**config.mk**
```make
export PLATFORM = ihp-sg13g2
export DESIGN_NAME = tt_um_subtract_serial
export DESIGN_NICKNAME = d
export VERILOG_FILES = /design/src/rtl/tt_subtract_pkg.sv /design/src/rtl/serial_sub_cell.sv /design/src/rtl/tt_um_subtract_serial.sv
export SDC_FILE = /design/constraint.sdc
export NUM_CORES = 1
export LEC_CHECK = 0
export BUFFER_PORTS_ARGS = -buffer_cell sg13g2_buf_2
export CAP_MARGIN = 20
export CORE_MARGIN = 20
export CORE_UTILIZATION = 48
export CTS_CLUSTER_SIZE = 4
export DETAILED_ROUTE_END_ITERATION = 12
export PLACE_DENSITY = 0.7
export SLEW_MARGIN = 20
export SYNTH_ARGS = -nofsm -noshare
export SYNTH_HDL_FRONTEND = slang
export SYNTH_SLANG_ARGS = --single-unit
```
**constraint.sdc**
```tcl
create_clock -name clk -period 1.2 [get_ports clk]
set_input_delay 0.12 -clock clk [delete_from_list [all_inputs] [get_ports clk]]
set_output_delay 0.12 -clock clk [all_outputs]
set_load 0.02 [all_outputs]
```
**src/rtl/tt_subtract_pkg.sv**
```systemverilog
// tt_subtract_pkg: shared width, state encoding and pin bit indices for the serial subtractor
package tt_subtract_pkg;
    localparam int WIDTH  = 8;
    localparam int LOAD_A = 0;
    localparam int LOAD_B = 1;
    localparam int START  = 2;
    localparam int BUSY   = 4;
    localparam int DONE   = 5;
    localparam int BORROW = 6;
    localparam int ZERO   = 7;
    typedef enum logic [1:0] {S_IDLE, S_RUN, S_DONE} state_t;
endpackage

```
**src/rtl/serial_sub_cell.sv**
```systemverilog
// serial_sub_cell: 1-bit full subtractor with its borrow-in flop
module serial_sub_cell (
    input  logic clk,
    input  logic rst_n,
    input  logic en,
    input  logic clr,
    input  logic a,
    input  logic b,
    output logic d,
    output logic bout,
    output logic bin
);
    assign d    = a ^ b ^ bin;
    assign bout = (~a & b) | (~(a ^ b) & bin);
    always_ff @(posedge clk)
        if (!rst_n)   bin <= 1'b0;
        else if (clr) bin <= 1'b0;
        else if (en)  bin <= bout;
endmodule

```
**src/rtl/tt_um_subtract_serial.sv**
```systemverilog
// tt_um_subtract_serial: bit-serial 8-bit A-B, LSB first, one bit per enabled cycle
module tt_um_subtract_serial
    import tt_subtract_pkg::*;
(
    input  logic       clk,
    input  logic       rst_n,
    input  logic       ena,
    input  logic [7:0] ui_in,
    input  logic [7:0] uio_in,
    output logic [7:0] uo_out,
    output logic [7:0] uio_out,
    output logic [7:0] uio_oe
);
    state_t state, state_nxt;
    logic [WIDTH-1:0] reg_a, reg_b, sh_a, sh_b, diff, uo_q;
    logic [WIDTH-2:0] res;
    logic [$clog2(WIDTH)-1:0] cnt;
    logic done, borrow, zero, d, bout, bin, idle, run, go, last;
    logic unused;
    assign unused = &{1'b0, uio_in[7:3]};
    assign idle = state == S_IDLE;
    assign run  = state == S_RUN;
    assign go   = ena & idle & uio_in[START];
    assign last = cnt == ($clog2(WIDTH))'(WIDTH - 1);
    assign diff = {d, res};
    serial_sub_cell u_cell (
        .clk  (clk),
        .rst_n(rst_n),
        .en   (ena & run),
        .clr  (go),
        .a    (sh_a[0]),
        .b    (sh_b[0]),
        .d    (d),
        .bout (bout),
        .bin  (bin)
    );
    always_ff @(posedge clk)
        if (!rst_n) state <= S_IDLE;
        else        state <= state_nxt;
    always_comb begin
        state_nxt = !ena             ? state  :
                    go               ? S_RUN  :
                    (run && last)    ? S_DONE :
                    state == S_DONE  ? S_IDLE : state;
    end
    always_ff @(posedge clk) begin
        if (!rst_n) begin
            reg_a  <= '0;
            reg_b  <= '0;
            sh_a   <= '0;
            sh_b   <= '0;
            res    <= '0;
            cnt    <= '0;
            uo_q   <= '0;
            done   <= 1'b0;
            borrow <= 1'b0;
            zero   <= 1'b1;
        end else if (ena) begin
            if (idle && uio_in[LOAD_A]) reg_a <= ui_in;
            if (idle && uio_in[LOAD_B]) reg_b <= ui_in;
            // start copies the operands latched before this edge, so a same-cycle load waits
            if (go) begin
                sh_a <= reg_a;
                sh_b <= reg_b;
                cnt  <= '0;
                done <= 1'b0;
            end
            if (run) begin
                sh_a <= sh_a >> 1;
                sh_b <= sh_b >> 1;
                res  <= diff[WIDTH-1:1];
                cnt  <= cnt + 1'b1;
                if (last) begin
                    uo_q   <= diff;
                    borrow <= bout;
                    zero   <= diff == '0;
                    done   <= 1'b1;
                end
            end
        end
    end
    assign uo_out  = uo_q;
    assign uio_out = {zero, borrow, done, !idle, 4'b0000};
    assign uio_oe  = 8'hF0;
endmodule

```
**ihp-sg13g2_excerpts/config.mk**
```make
# From ihp-sg13g2/config.mk (excerpt)
# A value set with ?= is a default, which the design's own settings replace.
export DONT_USE_CELLS += \
sg13g2_lgcp_1 \
sg13g2_sighold \
sg13g2_slgcp_1 \
sg13g2_dfrbp_2
export CORE_MARGIN ?= 17.5
export PLACE_DENSITY ?= 0.65
export MIN_ROUTING_LAYER    ?= Metal2
export MAX_ROUTING_LAYER    ?= Metal5
```
**ihp-sg13g2_excerpts/tech.lef**
```lef
# From ihp-sg13g2/lef/sg13g2_tech.lef (excerpt)
LAYER Metal1
  TYPE ROUTING ;
  DIRECTION HORIZONTAL ;
  PITCH 0.42 ;
  WIDTH 0.16 ;
END Metal1
LAYER Metal2
  TYPE ROUTING ;
  DIRECTION VERTICAL ;
  PITCH 0.48 ;
  WIDTH 0.20 ;
END Metal2
LAYER Metal3
  TYPE ROUTING ;
  DIRECTION HORIZONTAL ;
  PITCH 0.42 ;
  WIDTH 0.20 ;
END Metal3
LAYER Metal4
  TYPE ROUTING ;
  DIRECTION VERTICAL ;
  PITCH 0.48 ;
  WIDTH 0.20 ;
END Metal4
LAYER Metal5
  TYPE ROUTING ;
  DIRECTION HORIZONTAL ;
  PITCH 0.42 ;
  WIDTH 0.20 ;
END Metal5
# From ihp-sg13g2/lef/sg13g2_stdcell.lef (excerpt)
SITE CoreSite
  CLASS CORE ;
  SIZE 0.48 BY 3.78 ;
END CoreSite
```
**ihp-sg13g2_excerpts/setRC.tcl**
```tcl
# From ihp-sg13g2/setRC.tcl (excerpt)
# Resistance in kohm and capacitance in pF, per um of wire. Final timing uses extracted values instead.
set_layer_rc -layer Metal2 -resistance 2.53519E-03 -capacitance 1.69121E-04
set_layer_rc -layer Metal3 -resistance 1.54329E-03 -capacitance 1.82832E-04
set_layer_rc -layer Metal4 -resistance 6.31424E-04 -capacitance 1.66454E-04
set_layer_rc -layer Metal5 -resistance 6.84051E-04 -capacitance 8.57431E-05
set_wire_rc -signal -resistance 2.07259E-03 -capacitance 1.73072E-04
set_wire_rc -clock -resistance 2.48603E-03 -capacitance 1.44812E-04
```
**ihp-sg13g2_excerpts/cells.lib**
```liberty
/* Parts of the Liberty data used for synthesis and timing (excerpt, values as in the source).
   Cells: for some kinds of gate, the type with the most instances after synthesis of run 1. Some
   cells of the worst setup path after layout of run 1 are included. Delay tables are given for some
   arcs of that path, cut to the rows and columns near its slews and loads. Where several tables fit
   an arc's edges, the slowest sets its delay; tables that set no delay on this path are left out.
   Everything else is left out. */
/* ihp-sg13g2/lib/sg13g2_stdcell_typ_1p20V_25C.lib */
library (sg13g2_stdcell_typ_1p20V_25C) {
  delay_model : table_lookup;
  capacitive_load_unit (1,pf);
  leakage_power_unit : "1pW";
  time_unit : "1ns";
  voltage_unit : "1V";
  nom_temperature : 25;
  nom_voltage : 1.2;
  operating_conditions (sg13g2_stdcell_typ_1p20V_25C) {
    process : 1;
    temperature : 25;
    voltage : 1.2;
  }
  lu_table_template (TIMING_DELAY_7x7ds1) {
    variable_1 : input_net_transition;
    variable_2 : total_output_net_capacitance;
  }
  cell (sg13g2_a21oi_1) {
    area : 9.072;
    cell_leakage_power : 114.477;
    pin (Y) {
      direction : "output";
      function : "!((A1*A2)+B1)";
    }
    pin (A1) {
      direction : "input";
      capacitance : 0.00301392;
      rise_capacitance : 0.00298592;
      fall_capacitance : 0.00304192;
    }
    pin (A2) {
      direction : "input";
      capacitance : 0.00304949;
      rise_capacitance : 0.00309582;
      fall_capacitance : 0.00300316;
    }
    pin (B1) {
      direction : "input";
      capacitance : 0.00287829;
      rise_capacitance : 0.0029488;
      fall_capacitance : 0.00280779;
    }
  }
  cell (sg13g2_buf_1) {
    area : 7.2576;
    cell_leakage_power : 110.317;
    pin (X) {
      direction : "output";
      function : "A";
      timing () {
        related_pin : "A";
        timing_sense : positive_unate;
        timing_type : combinational;
        cell_fall (TIMING_DELAY_7x7ds1) {
          index_1 ("0.0966, 0.174");
          index_2 ("0.039, 0.0648");
          values ( \
            "0.177085, 0.234525", \
            "0.198522, 0.256115" \
          );
        }
      }
    }
    pin (A) {
      direction : "input";
      capacitance : 0.00226339;
      rise_capacitance : 0.00229273;
      fall_capacitance : 0.00223405;
    }
  }
  cell (sg13g2_dfrbpq_1) {
    area : 48.9888;
    cell_leakage_power : 510.516;
    pin (Q) {
      direction : "output";
      function : "IQ";
      timing () {
        related_pin : "CLK";
        timing_sense : non_unate;
        timing_type : rising_edge;
        cell_rise (TIMING_DELAY_7x7ds1) {
          index_1 ("0.0186, 0.0966");
          index_2 ("0.001, 0.0234");
          values ( \
            "0.156312, 0.221556", \
            "0.193883, 0.259702" \
          );
        }
      }
    }
    pin (CLK) {
      direction : "input";
      capacitance : 0.00276968;
      rise_capacitance : 0.00296935;
      fall_capacitance : 0.00253673;
    }
    pin (D) {
      direction : "input";
      capacitance : 0.00141962;
      rise_capacitance : 0.00140953;
      fall_capacitance : 0.00142972;
    }
    pin (RESET_B) {
      direction : "input";
      capacitance : 0.00508666;
      rise_capacitance : 0.00509659;
      fall_capacitance : 0.00507838;
    }
    ff (IQ,IQN) {
      clear : "RESET_B'";
      clocked_on : "CLK";
      next_state : "D";
    }
  }
  cell (sg13g2_mux2_1) {
    area : 18.144;
    cell_leakage_power : 246.339;
    pin (X) {
      direction : "output";
      function : "(!S*A0)+(S*A1)";
      timing () {
        related_pin : "S";
        timing_sense : negative_unate;
        timing_type : combinational;
        when : "(A0 * !A1)";
        cell_rise (TIMING_DELAY_7x7ds1) {
          index_1 ("0.0966, 0.174, 0.3294");
          index_2 ("0.001, 0.0234");
          values ( \
            "0.148863, 0.218209", \
            "0.169573, 0.238893", \
            "0.198968, 0.268352" \
          );
        }
      }
    }
    pin (A0) {
      direction : "input";
      capacitance : 0.00278055;
      rise_capacitance : 0.00282301;
      fall_capacitance : 0.00273808;
    }
    pin (A1) {
      direction : "input";
      capacitance : 0.00288461;
      rise_capacitance : 0.0029269;
      fall_capacitance : 0.00284232;
    }
    pin (S) {
      direction : "input";
      capacitance : 0.00505031;
      rise_capacitance : 0.00509659;
      fall_capacitance : 0.00500403;
    }
  }
  cell (sg13g2_nand2_1) {
    area : 7.2576;
    cell_leakage_power : 81.2456;
    pin (Y) {
      direction : "output";
      function : "!(A*B)";
      timing () {
        related_pin : "B";
        timing_sense : negative_unate;
        timing_type : combinational;
        cell_fall (TIMING_DELAY_7x7ds1) {
          index_1 ("0.0186, 0.0966");
          index_2 ("0.001, 0.0234");
          values ( \
            "0.0350609, 0.128175", \
            "0.0596944, 0.16506" \
          );
        }
      }
    }
    pin (A) {
      direction : "input";
      capacitance : 0.00288593;
      rise_capacitance : 0.00292764;
      fall_capacitance : 0.00284422;
    }
    pin (B) {
      direction : "input";
      capacitance : 0.00297812;
      rise_capacitance : 0.00309603;
      fall_capacitance : 0.0028602;
    }
  }
}
```
; ---- Use of the excerpt's cells after synthesis of run 1
[synth_cells_by_type]
columns = cell, count, area_um2
row1 = dfrbpq_1, 56, 2743.4
row2 = nand2_1, 40, 290.3
row3 = a21oi_1, 36, 326.6
row4 = mux2_1, 28, 508.0
row5 = buf_1, 22, 159.7
row6 = types not in the excerpt (26), 106, 1063.2
row7 = all cells, 288, 5091.1

; ---- Cell delays on the worst setup path of the routed design of run 1
; With extracted wires. A load is pins plus wire; the timer also models wire resistance, so a delay can differ from the table's value at that load.
[layout_launch]
kind = reg2reg
launch_clk_at_ns = 0.2318
[layout_path_arcs]
columns = cell, arc, edges, input_wire_delay_ns, input_slew_ns, load_cap_pF, arc_delay_ns
row1 = dfrbpq_1, CLK to Q, rise to rise, 0.0000, 0.0465, 0.0092, 0.1935
row2 = buf_1, A to X, rise to rise, 0.0001, 0.0468, 0.0137, 0.0989
row3 = nand2b_1, B to Y, rise to fall, 0.0001, 0.0641, 0.0208, 0.1411
row4 = buf_1, A to X, fall to fall, 0.0002, 0.1322, 0.0553, 0.2225
row5 = mux2_1, S to X, fall to rise, 0.0010, 0.1755, 0.0041, 0.1794
row6 = nand2_1, B to Y, rise to fall, 0.0000, 0.0361, 0.0049, 0.0573
row7 = a21oi_1, A2 to Y, fall to rise, 0.0001, 0.0599, 0.0028, 0.0807
[layout_capture]
arrival_time_ns = 1.2068
required_time_ns = 1.3091
setup_slack_ns = 0.1024

==> results.md, run 1 <==
* Status: finished, final reports clean
* Core area at between 0.01 and 0.015 sq mm
* P&R area growth vs syn at 14.8%
* Starting Density at 0.504
* Pwr dens at 589 mW/mm^2
* Nets at 405
* Synth area leader: dfrbpq_1
* DP Area at ~0.0057 sq mm
* Crit path kind: reg -> reg
* Filler cells at roughly 540
* Netlist Area Pre-Place at 0.00509 sq mm
* Net Sw Frac at 0.149
* Antenna diodes at 0
* Max Slew Vio Count at 0
* Critical Path End Type: flip-flop
* Die Span Y at ~140 microns
* Prevailing post-synth register cell: dfrbpq_1
* Final ANT Viol Nets at 0
* Wirelength per Cell at 19.9 microns
* # DRC at 0
* Fin area at 0.00585 sq mm
* I/O Pins at 43
* Syn Inst Count at around 290
* Area contributors post-synth: dfrbpq_1 (54%), mux2_1 (10%), a21oi_1 (6.4%)
* CP required at 1.31 ns
* Clk_skew at 0.00192 ns
* Top-count cell post-synth: dfrbpq_1
* Clk pwr share at 0.187
* Drt first pass iters at 4
* Global-route wire length before repair at about 12,000 microns
* Seq/Total Area, Yosys at 0.539
* Highest attainable clock frequency at around 0.91 GHz
* Slew headroom at 0.907
* Max cap viols at 0
* Antenna violations before repair at 0
* Detail Placement HPWL at roughly 6000 microns
* Final hold violations at 0
* Crit Path Max Fanout at 8
* Total power at 3440 uW
* Maximum number of pins on one net before global-route repair at 9
* Root Buffer: buf_4
* Comb pwr share at 0.067
* Max-fanout violation count at 0
* Drt first-iter violations at slightly below 60
* Int Power at about 2900 uW
* RSZ-0062 raised after global routing: false
* Leak Pwr at between 0.2 and 0.3 uW
* Sequential share of power at 0.746
* DR vias at just under 2,000
* Mapped Avg Cell Area at 17.7 sq um
* Setup crit start kind: flip-flop
* Multi-input gate area at approximately 0.0020 sq mm
* FP Rows at 26
* Drt via density at about 5.1
* Critical path arrival at ~1.2 ns
* Vias in the first global route at 2,054
* GRT Total Usage at 0.0539
* Worst skew pair latency at ~0.23 ns
* DIE AREA at 0.0204 sq mm
* Gp weighted congestion at between 0.4 and 0.5
* Max clock buf depth at 2
* CTS Hold Buffers Added at 0
* Clock-pin slew on the worst setup and hold paths at roughly 0.050 ns
* VDD IR max at 5010 uV
* Buffers added on ports at 25
* Sequential cell area at 0.00274 sq mm
* CTS Sinks at 56
* Post-layout min period at roughly 1.1 ns
* Cts bufs inserted at 9
* # setup viols final at 0
* H-tree levels at 3
* Internal reg-to-reg setup slack at around 0.1 ns
* Share of the synthesized area in the top cell type at 0.539
* N_taps at 0
* Post-synth top cells: dfrbpq_1 (56), nand2_1 (40), a21oi_1 (36)
* Die width at about 140 microns
* #FFs+latches synth at 56
* Worst-Margin Slew at 0.232 ns
* NetSw at slightly above 500 uW
* Tightest Hold Check Type: in -> reg
* Synth warnings at 1
* GR Overflow Total at 0
* Tcrit/Tclk final at 0.915
* Share of layout cells above drive strength 1 at 0.138
* WL final at roughly 7700 microns
* CTS tree: done
* Cell variety after synth at 31
[critical path, stage by stage, from the launching register on]
cell      delay (ns)
dfrbpq_1        0.19
buf_1           0.10
nand2b_1        0.14
buf_1           0.22
mux2_1          0.18
nand2_1         0.06
a21oi_1         0.08
[cell type report]
cell class / instances / area share
Sequential cell: 56 / 0.469
Multi-Input combinational cell: 191 / 0.337
Tie cell: 68 / 0.0844
Timing Repair Buffer: 55 / 0.0826
Clock buffer: 9 / 0.0223
Inverter: 5 / 0.00466
[final timing paths]
check	startpoint	endpoint	cells past startpoint
worst max-delay path	state[0]	sh_a[0]	6
worst min-delay path	ui_in[6]	reg_b[6]	3
worst max register to register	state[0]	sh_a[0]	6
worst min register to register	sh_a[1]	sh_a[1]	2
[logic make-up after synthesis]
group,count (synthesis),synth area share
multiplexers,28,0.0998
flip-flops,56,0.539
buffers and inverters,39,0.0720
XOR/XNOR,2,0.00570
other,2,0.00285
AO/OA/AOI/OAI,55,0.0987
AND/OR/NAND/NOR,106,0.182
[per-layer routing]
| layer | vias to the layer above | track usage | wire length (microns) |
|---|---|---|---|
| Metal1 | 1111 | - | - |
| Metal2 | 824 | 0.141 | 4370 |
| Metal3 | 15 | 0.0821 | 3220 |
| Metal4 | 0 | 0 | 67 |
| Metal5 | - | 0 | 0 |
[power groups by stage]
stage	Combinational, uW	Sequential (uW)	Clock, uW
finish	230	2570	644
global route	254	2570	724
CTS	226	2570	670
detailed placement	224	2610	0
global placement	220	2610	0
floorplan	183	2600	0
[sequential cells by signal, indices dropped and copies added (netlist names)]
register    count
reg_b           8
cnt             3
res             7
sh_b            8
done            1
reg_a           8
borrow          1
state           2
u_cell.bin      1
sh_a            8
uo_out          8
zero            1
[what timing repair did]
action / 4_1_cts / 5_1_grt
resized for setup: 0 / 2
pin swaps: 1 / 1
endpoints found under the setup margin: 4 / 5
setup buffers: 1 / 0
[stage by stage]
step                 util  hold slack [ns]  setup TNS (ns)  worst slack (ns)  std cells
floorplan               -            0.226               0             0.301        354
global placement    0.564            0.282               0          0.000685        374
detailed placement  0.564            0.287          -0.322           -0.0464        374
CTS                 0.579           0.0520               0            0.0815        384
global route        0.579           0.0526               0           0.00207        384
finish              0.579           0.0601               0             0.102        384
[placed cells by master (no fill, tap or decap)]
| cell | instances |
|---|---|
| tiehi | 60 |
| dfrbpq_1 | 56 |
| nand2_1 | 40 |
| a21oi_1 | 36 |
| buf_2 | 29 |
| mux2_1 | 28 |
| buf_1 | 23 |
| o21ai_1 | 17 |
| and2_1 | 16 |
| nor2_1 | 12 |
| nand2b_1 | 11 |
| buf_4 | 11 |
| tielo | 8 |
| nand2_2 | 7 |
| inv_1 | 5 |
| nand3b_1 | 3 |
| nor3_1 | 3 |
| nor2b_1 | 2 |
| nor3_2 | 2 |
| nand3_1 | 2 |
| a22oi_1 | 2 |
| or2_1 | 1 |
| or3_2 | 1 |
| nor2_2 | 1 |
| xor2_1 | 1 |
| xnor2_1 | 1 |
| nand2b_2 | 1 |
| or3_1 | 1 |
| and3_1 | 1 |
| nor4_1 | 1 |
| nand4_1 | 1 |
| buf_8 | 1 |
(Power assumes the default switching activity.)
==> inputs of run 2 (changes only) <==
CORE_UTILIZATION = 40   (was 48)
PLACE_DENSITY = 0.6   (was 0.7)
SKIP_CTS_REPAIR_TIMING = 1   (was unset)
SYNTH_HIERARCHICAL = 1   (was unset)
==> run 2 against run 1 <==
Power up 4.5%. Sequential share of layout area fell by 2.3 points. Clock skew up 0.0061 ns.
==> results.md, run 2 <==
* FP Rows at 30 (was 26)
* Top-count cell post-synth: dfrbpq_1 (unchanged)
* Antenna diodes at 0 (unchanged)
* Final ANT Viol Nets at 0 (unchanged)
* Max-fanout violation count at 0 (unchanged)
* RSZ-0062 raised after global routing: false (unchanged)
* Syn Inst Count at 307 (was 288)
* Crit path kind: reg -> reg (unchanged)
* Min Hold Slack at 0.101 ns (was 0.0601 ns)
* Cell variety after synth at 30 (was 31)
* Area contributors post-synth: dfrbpq_1 (51%), mux2_1 (8.4%), a221oi_1 (8.3%) (was dfrbpq_1 (54%), mux2_1 (10%), a21oi_1 (6.4%))
* Tcrit/Tclk final at 0.868 (was 0.915)
* Critical path arrival at 1.16 ns (was 1.21 ns)
* H-tree levels at 3 (unchanged)
* CTS Sinks at 56 (unchanged)
* Clk_skew at 0.00806 ns (was 0.00192 ns)
* Cell Count, Final, Fillers Out at 409 (was 384)
* Most frequent cells in the layout: tiehi (60), dfrbpq_1 (56), and2_1 (44) (was tiehi (60), dfrbpq_1 (56), nand2_1 (40))
* Int Power at 3000 uW (was 2930 uW)
* Drt first pass iters at 4 (unchanged)
* WP buf/inv at 1 (was 2)
* CTS tree: done (unchanged)
* Comb pwr share at 0.087 (was 0.067)
* Crit path max-delay family: simple AND/OR/NAND/NOR gates (was buffers and inverters)
* CP max-delay cell: dfrbpq_1 (was buf_1)
* I/O Pins at 43 (unchanged)
* #FFs+latches synth at 56 (unchanged)
* Slowest stage delay, CP at 0.24 ns (was 0.22 ns)
* Nets at 430 (was 405)
* # DRC at 0 (unchanged)
* # setup viols final at 0 (unchanged)
* Gp weighted congestion at 0.490 (was 0.482)
* Share of layout cells above drive strength 1 at 0.112 (was 0.138)
* Detail Placement HPWL at 7050 microns (was 5960 microns)
* Vias in the first global route at 2,355 (was 2,054)
* Global-route wire length before repair at 14,600 microns (was 12,300 microns)
* Netlist Area Pre-Place at 0.00540 sq mm (was 0.00509 sq mm)
* Busiest layer in global routing: Metal2 (unchanged)
* Die Span Y at 156 microns (was 143 microns)
* Core area at 0.0131 sq mm (was 0.0101 sq mm)
* Leak Pwr at 0.458 uW (was 0.293 uW)
* Crit Path Max Fanout at 7 (was 8)
* Most common cell after layout, fill and taps aside: tiehi (unchanged)
* Setup crit start kind: flip-flop (unchanged)
* Metal2 usage at 0.130 (was 0.141)
* CP Cell Sequence: nand2b_2, nor3_2, buf_2, mux2_1 (was buf_1, nand2b_1, buf_1, mux2_1, nand2_1, a21oi_1)
* Tightest Hold Check Type: in -> reg (unchanged)
* Slew headroom at 0.922 (was 0.907)
* Wirelength per Cell at 22.3 microns (was 19.9 microns)
* Prevailing post-synth register cell: dfrbpq_1 (unchanged)
* Max clock buf depth at 2 (unchanged)
* Drt first-iter violations at 100 (was 59)
* Sequential share of power at 0.731 (was 0.746)
* Highest attainable clock frequency at 0.960 GHz (was 0.911 GHz)
* VDD IR max at 8580 uV (was 5010 uV)
* Synth area leader: dfrbpq_1 (unchanged)
* Internal reg-to-reg setup slack at 0.16 ns (was 0.10 ns)
* Synth warnings at 4 (was 1)
* Seq/Total Area, Yosys at 0.508 (was 0.539)
* DR vias at 2,266 (was 1,950)
* Critical Path End Type: flip-flop (unchanged)
* Metal4 GRT Util at 0 (unchanged)
* Drt via density at 5.54 (was 5.08)
* Root Buffer: buf_4 (unchanged)
* Die width at 156 microns (was 143 microns)
* Final hold violations at 0 (unchanged)
* Post-synth top cells: dfrbpq_1 (56), and2_1 (44), a221oi_1 (31) (was dfrbpq_1 (56), nand2_1 (40), a21oi_1 (36))
* Max cap viols at 0 (unchanged)
* Post-layout min period at 1.04 ns (was 1.10 ns)
* Buffers added on ports at 25 (unchanged)
* Net Sw Frac at 0.166 (was 0.149)
* Worst-Margin Slew at 0.194 ns (was 0.232 ns)
* P&R area growth vs syn at 13.8% (was 14.8%)
* Clk pwr share at 0.182 (was 0.187)
* DIE AREA at 0.0244 sq mm (was 0.0204 sq mm)
* NetSw at 597 uW (was 514 uW)
* Pwr dens at 585 mW/mm^2 (was 589 mW/mm^2)
* Metal3 Use GR at 0.0886 (was 0.0821)
* Maximum number of pins on one net before global-route repair at 9 (unchanged)
* Fin Setup TNS at 0 ns (unchanged)
* Clock-pin slew on the worst setup and hold paths at 0.05 ns (about the same)
* Mapped Avg Cell Area at 17.6 sq um (was 17.7 sq um)
* Share of the synthesized area in the top cell type at 0.508 (was 0.539)
* Max Slew Vio Count at 0 (unchanged)
* GR Overflow Total at 0 (unchanged)
* Cts bufs inserted at 9 (unchanged)
* Antenna violations before repair at 0 (unchanged)
* Starting Density at 0.412 (was 0.504)
* Worst skew pair latency at 0.23 ns (about the same)
* CP required at 1.32 ns (was 1.31 ns)
* WL final at 9140 microns (was 7660 microns)
* Status: finished, final reports clean (unchanged)
* GRT Total Usage at 0.0534 (was 0.0539)
* Dpl cells at 400 (was 374)
* N_taps at 0 (unchanged)
==> run 2: worst paths after layout <==
check | startpoint | end | cells past startpoint
worst max-delay path | state[1] | uo_out[5] | 4
worst min-delay path | uio_in[2] | state[0] | 3
worst max register to register | state[1] | uo_out[5] | 4
worst min register to register | reg_a[1] | sh_a[1] | 2
==> run 2: per-stage QoR <==
stage | total power [uW] | area (sq um) | utilization | setup WS [ns]
3_3_place_gp | 2970 | 6000 | 0.458 | 0.168
2_1_floorplan | 2910 | 5880 | - | 0.311
5_1_grt | 3730 | 6150 | 0.469 | 0.0712
6_report | 3600 | 6150 | 0.469 | 0.159
3_5_place_dp | 2980 | 6020 | 0.459 | 0.145
4_1_cts | 3630 | 6150 | 0.469 | 0.134
==> run 2: cell type report <==
cell class,instances,area (sq um)
clock buffer,9,131
fill,782,6970
multi-input combinational,186,2110
inverter,24,131
tie,68,494
sequential,56,2740
timing repair buffer,66,535
==> run 2: logic make-up (layout without fill, tap and decap cells) <==
group,Yosys count,after routing,share of synthesized area
and+or+nand+nor,105,105,0.177
xor gates and xnor gates,2,2,0.00537
muxes,25,25,0.0839
buffers and inverters,62,99,0.0970
other,3,68,0.00403
AOI/OAI and AO/OA,54,54,0.125
DFF,56,56,0.508
==> run 2: metal layers <==
layer	up-vias	part of all wire	wire, microns
Metal4	0	0.013	115
Metal2	1001	0.52	4740
Metal1	1228	-	-
Metal5	-	0	0
Metal3	37	0.47	4290
==> run 2: tightest hold or removal path: cells and delay by family <==
family | cells | cell delay [ns]
buf+inv | 1 | 0.08
simple gates | 1 | 0.06
compound gates | 1 | 0.04
==> run 2: power by group through the flow <==
| stage | combinational [uW] | sequential (uW) | clock [uW] |
|---|---|---|---|
| floorplan | 257 | 2660 | 0 |
| global placement | 303 | 2670 | 0 |
| detailed placement | 309 | 2670 | 0 |
| CTS | 311 | 2630 | 690 |
| global route | 350 | 2630 | 749 |
| finish | 312 | 2630 | 655 |
==> inputs of run 3 (changes only) <==
SETUP_SLACK_MARGIN = 0.2   (was unset)
==> run 3 against run 2 <==
Cell area increased by 2.8%. Setup slack improved by 0.067 ns. Clock skew increased by 0.00077 ns. Highest routed layer unchanged.
==> results.md, run 3 (same netlist as run 2, synthesis figures left out) <==
* Die width at 156 microns (unchanged)
* Max cap viols at 0 (unchanged)
* Tightest Hold Check Type: in -> reg (unchanged)
* WL final at 9370 microns (was 9140 microns)
* Tcrit/Tclk final at 0.812 (was 0.868)
* CP required at 1.29 ns (was 1.32 ns)
* WP buf/inv at 1 (unchanged)
* Dpl cells at 400 (unchanged)
* Hold Path Cell Cnt at 3 (unchanged)
* Core area at 0.0131 sq mm (unchanged)
* Comb pwr share at 0.093 (was 0.087)
* Gp weighted congestion at 0.490 (unchanged)
* CTS Sinks at 56 (unchanged)
* Maximum number of pins on one net before global-route repair at 9 (unchanged)
* Internal reg-to-reg setup slack at 0.23 ns (was 0.16 ns)
* Root Buffer: buf_4 (unchanged)
* P&R area growth vs syn at 16.9% (was 13.8%)
* # setup viols final at 0 (unchanged)
* Fin area at 0.00632 sq mm (was 0.00615 sq mm)
* Starting Density at 0.412 (unchanged)
* Slew headroom at 0.920 (was 0.922)
* # DRC at 0 (unchanged)
* FP Rows at 30 (unchanged)
* Cell Count, Final, Fillers Out at 422 (was 409)
* Critical Path End Type: flip-flop (unchanged)
* Nets at 443 (was 430)
* DIE AREA at 0.0244 sq mm (unchanged)
* Finished Core Util at 0.482 (was 0.469)
* H-tree levels at 3 (unchanged)
* Clk pwr share at 0.182 (about the same)
* Setup crit start kind: flip-flop (unchanged)
* VDD IR max at 8620 uV (was 8580 uV)
* Final ANT Viol Nets at 0 (unchanged)
* Final hold violations at 0 (unchanged)
* CTS tree: done (unchanged)
* Status: finished, final reports clean (unchanged)
* DR vias at 2,308 (was 2,266)
* Most common cell after layout, fill and taps aside: tiehi (unchanged)
* Drt first pass iters at 4 (unchanged)
* R2R depth at 4 (unchanged)
* Worst skew pair latency at 0.23 ns (about the same)
* Max clock buf depth at 2 (unchanged)
* RSZ-0062 raised after global routing: true (was false)
* Clk_skew at 0.00883 ns (was 0.00806 ns)
* Max-fanout violation count at 0 (unchanged)
* Sequential share of power at 0.725 (was 0.731)
* Crit path kind: reg -> reg (unchanged)
* Leak Pwr at 0.450 uW (was 0.458 uW)
* Critical path arrival at 1.06 ns (was 1.16 ns)
* Worst-Margin Slew at 0.199 ns (was 0.194 ns)
* Drt first-iter violations at 102 (was 100)
* Global-route wire length before repair at 14,600 microns (unchanged)
* Slowest stage delay, CP at 0.24 ns (about the same)
* Most frequent cells in the layout: tiehi (60), dfrbpq_1 (53), and2_1 (44) (was tiehi (60), dfrbpq_1 (56), and2_1 (44))
* Die Span Y at 156 microns (unchanged)
* Max Slew Vio Count at 0 (unchanged)
* GRT Total Usage at 0.0534 (unchanged)
* Pwr dens at 575 mW/mm^2 (was 585 mW/mm^2)
* Crit path max-delay family: flip-flops (was simple AND/OR/NAND/NOR gates)
* DP Area at 0.00602 sq mm (unchanged)
* CP Cell Sequence: nor2b_2, buf_4, a221oi_1, a221oi_1 (was nand2b_2, nor3_2, buf_2, mux2_1)
* Antenna diodes at 0 (unchanged)
* Drt via density at 5.47 (was 5.54)
* Antenna violations before repair at 0 (unchanged)
* Wirelength per Cell at 22.2 microns (was 22.3 microns)
* NetSw at 611 uW (was 597 uW)
* Fin Setup TNS at 0 ns (unchanged)
* GR Overflow Total at 0 (unchanged)
* CP max-delay cell: dfrbpq_2 (was dfrbpq_1)
* Buffers added on ports at 25 (unchanged)
* Highest attainable clock frequency at 1.03 GHz (was 0.960 GHz)
* N_taps at 0 (unchanged)
* I/O Pins at 43 (unchanged)
* Vias in the first global route at 2,355 (unchanged)
* Most frequent CP cell: a221oi_1
* Net Sw Frac at 0.168 (was 0.166)
* Detail Placement HPWL at 7050 microns (unchanged)
* Share of layout cells above drive strength 1 at 0.140 (was 0.112)
* Clock-pin slew on the worst setup and hold paths at 0.05 ns (about the same)
* WP depth at 4 (unchanged)
* Cts bufs inserted at 9 (unchanged)
* Int Power at 3020 uW (was 3000 uW)
* Post-layout min period at 0.974 ns (was 1.04 ns)
* Crit Path Max Fanout at 8 (was 7)
run 3: changes by cell type in the layout (fill, tap and decap cells not counted), moves of 2 or more:
cell      change
buf_8         +2
buf_2         +3
buf_4         +2
dfrbpq_2      +3
buf_1         +6
dfrbpq_1      -3
run 3: per-layer routing:
metal / part of all wire / routed length [microns] / vias up / track usage
Metal1: - / - / 1254 / -
Metal2: 0.52 / 4900 / 1027 / 0.130
Metal3: 0.46 / 4310 / 27 / 0.0886
Metal4: 0.017 / 164 / 0 / 0
Metal5: 0 / 0 / - / 0
run 3: cell type report:
cell class / instances / area [sq um]
clock buffer: 9 / 131
fill: 775 / 6800
inverter: 24 / 132
multi-input combinational: 186 / 2130
sequential: 56 / 2750
tie: 68 / 494
timing repair buffer: 79 / 682
run 3: path summary, 6_finish.rpt:
path / from / end
min: uio_in[2] / state[0]
min reg2reg: reg_a[1] / sh_a[1]
max: state[0] / sh_a[2]
max reg2reg: state[0] / sh_a[2]
run 3: power by group through the flow:
stage	Combinational [uW]	Clock (uW)	Sequential [uW]
final	339	661	2630
after global routing	378	750	2630
after CTS	311	690	2630
after detailed placement	309	0	2670
after global placement	303	0	2670
after floorplan	257	0	2660
run 3: tightest hold or removal path: stages:
cell	delay, ns
buf_2	0.08
nand4_1	0.06
o21ai_1	0.05
run 3: stage by stage:
step	worst slack [ns]	hold WS, ns	total power, uW
4_1_cts	0.134	0.0888	3630
2_1_floorplan	0.311	0.216	2910
5_1_grt	0.168	0.0974	3760
3_3_place_gp	0.168	0.293	2970
6_report	0.226	0.105	3630
3_5_place_dp	0.145	0.297	2980
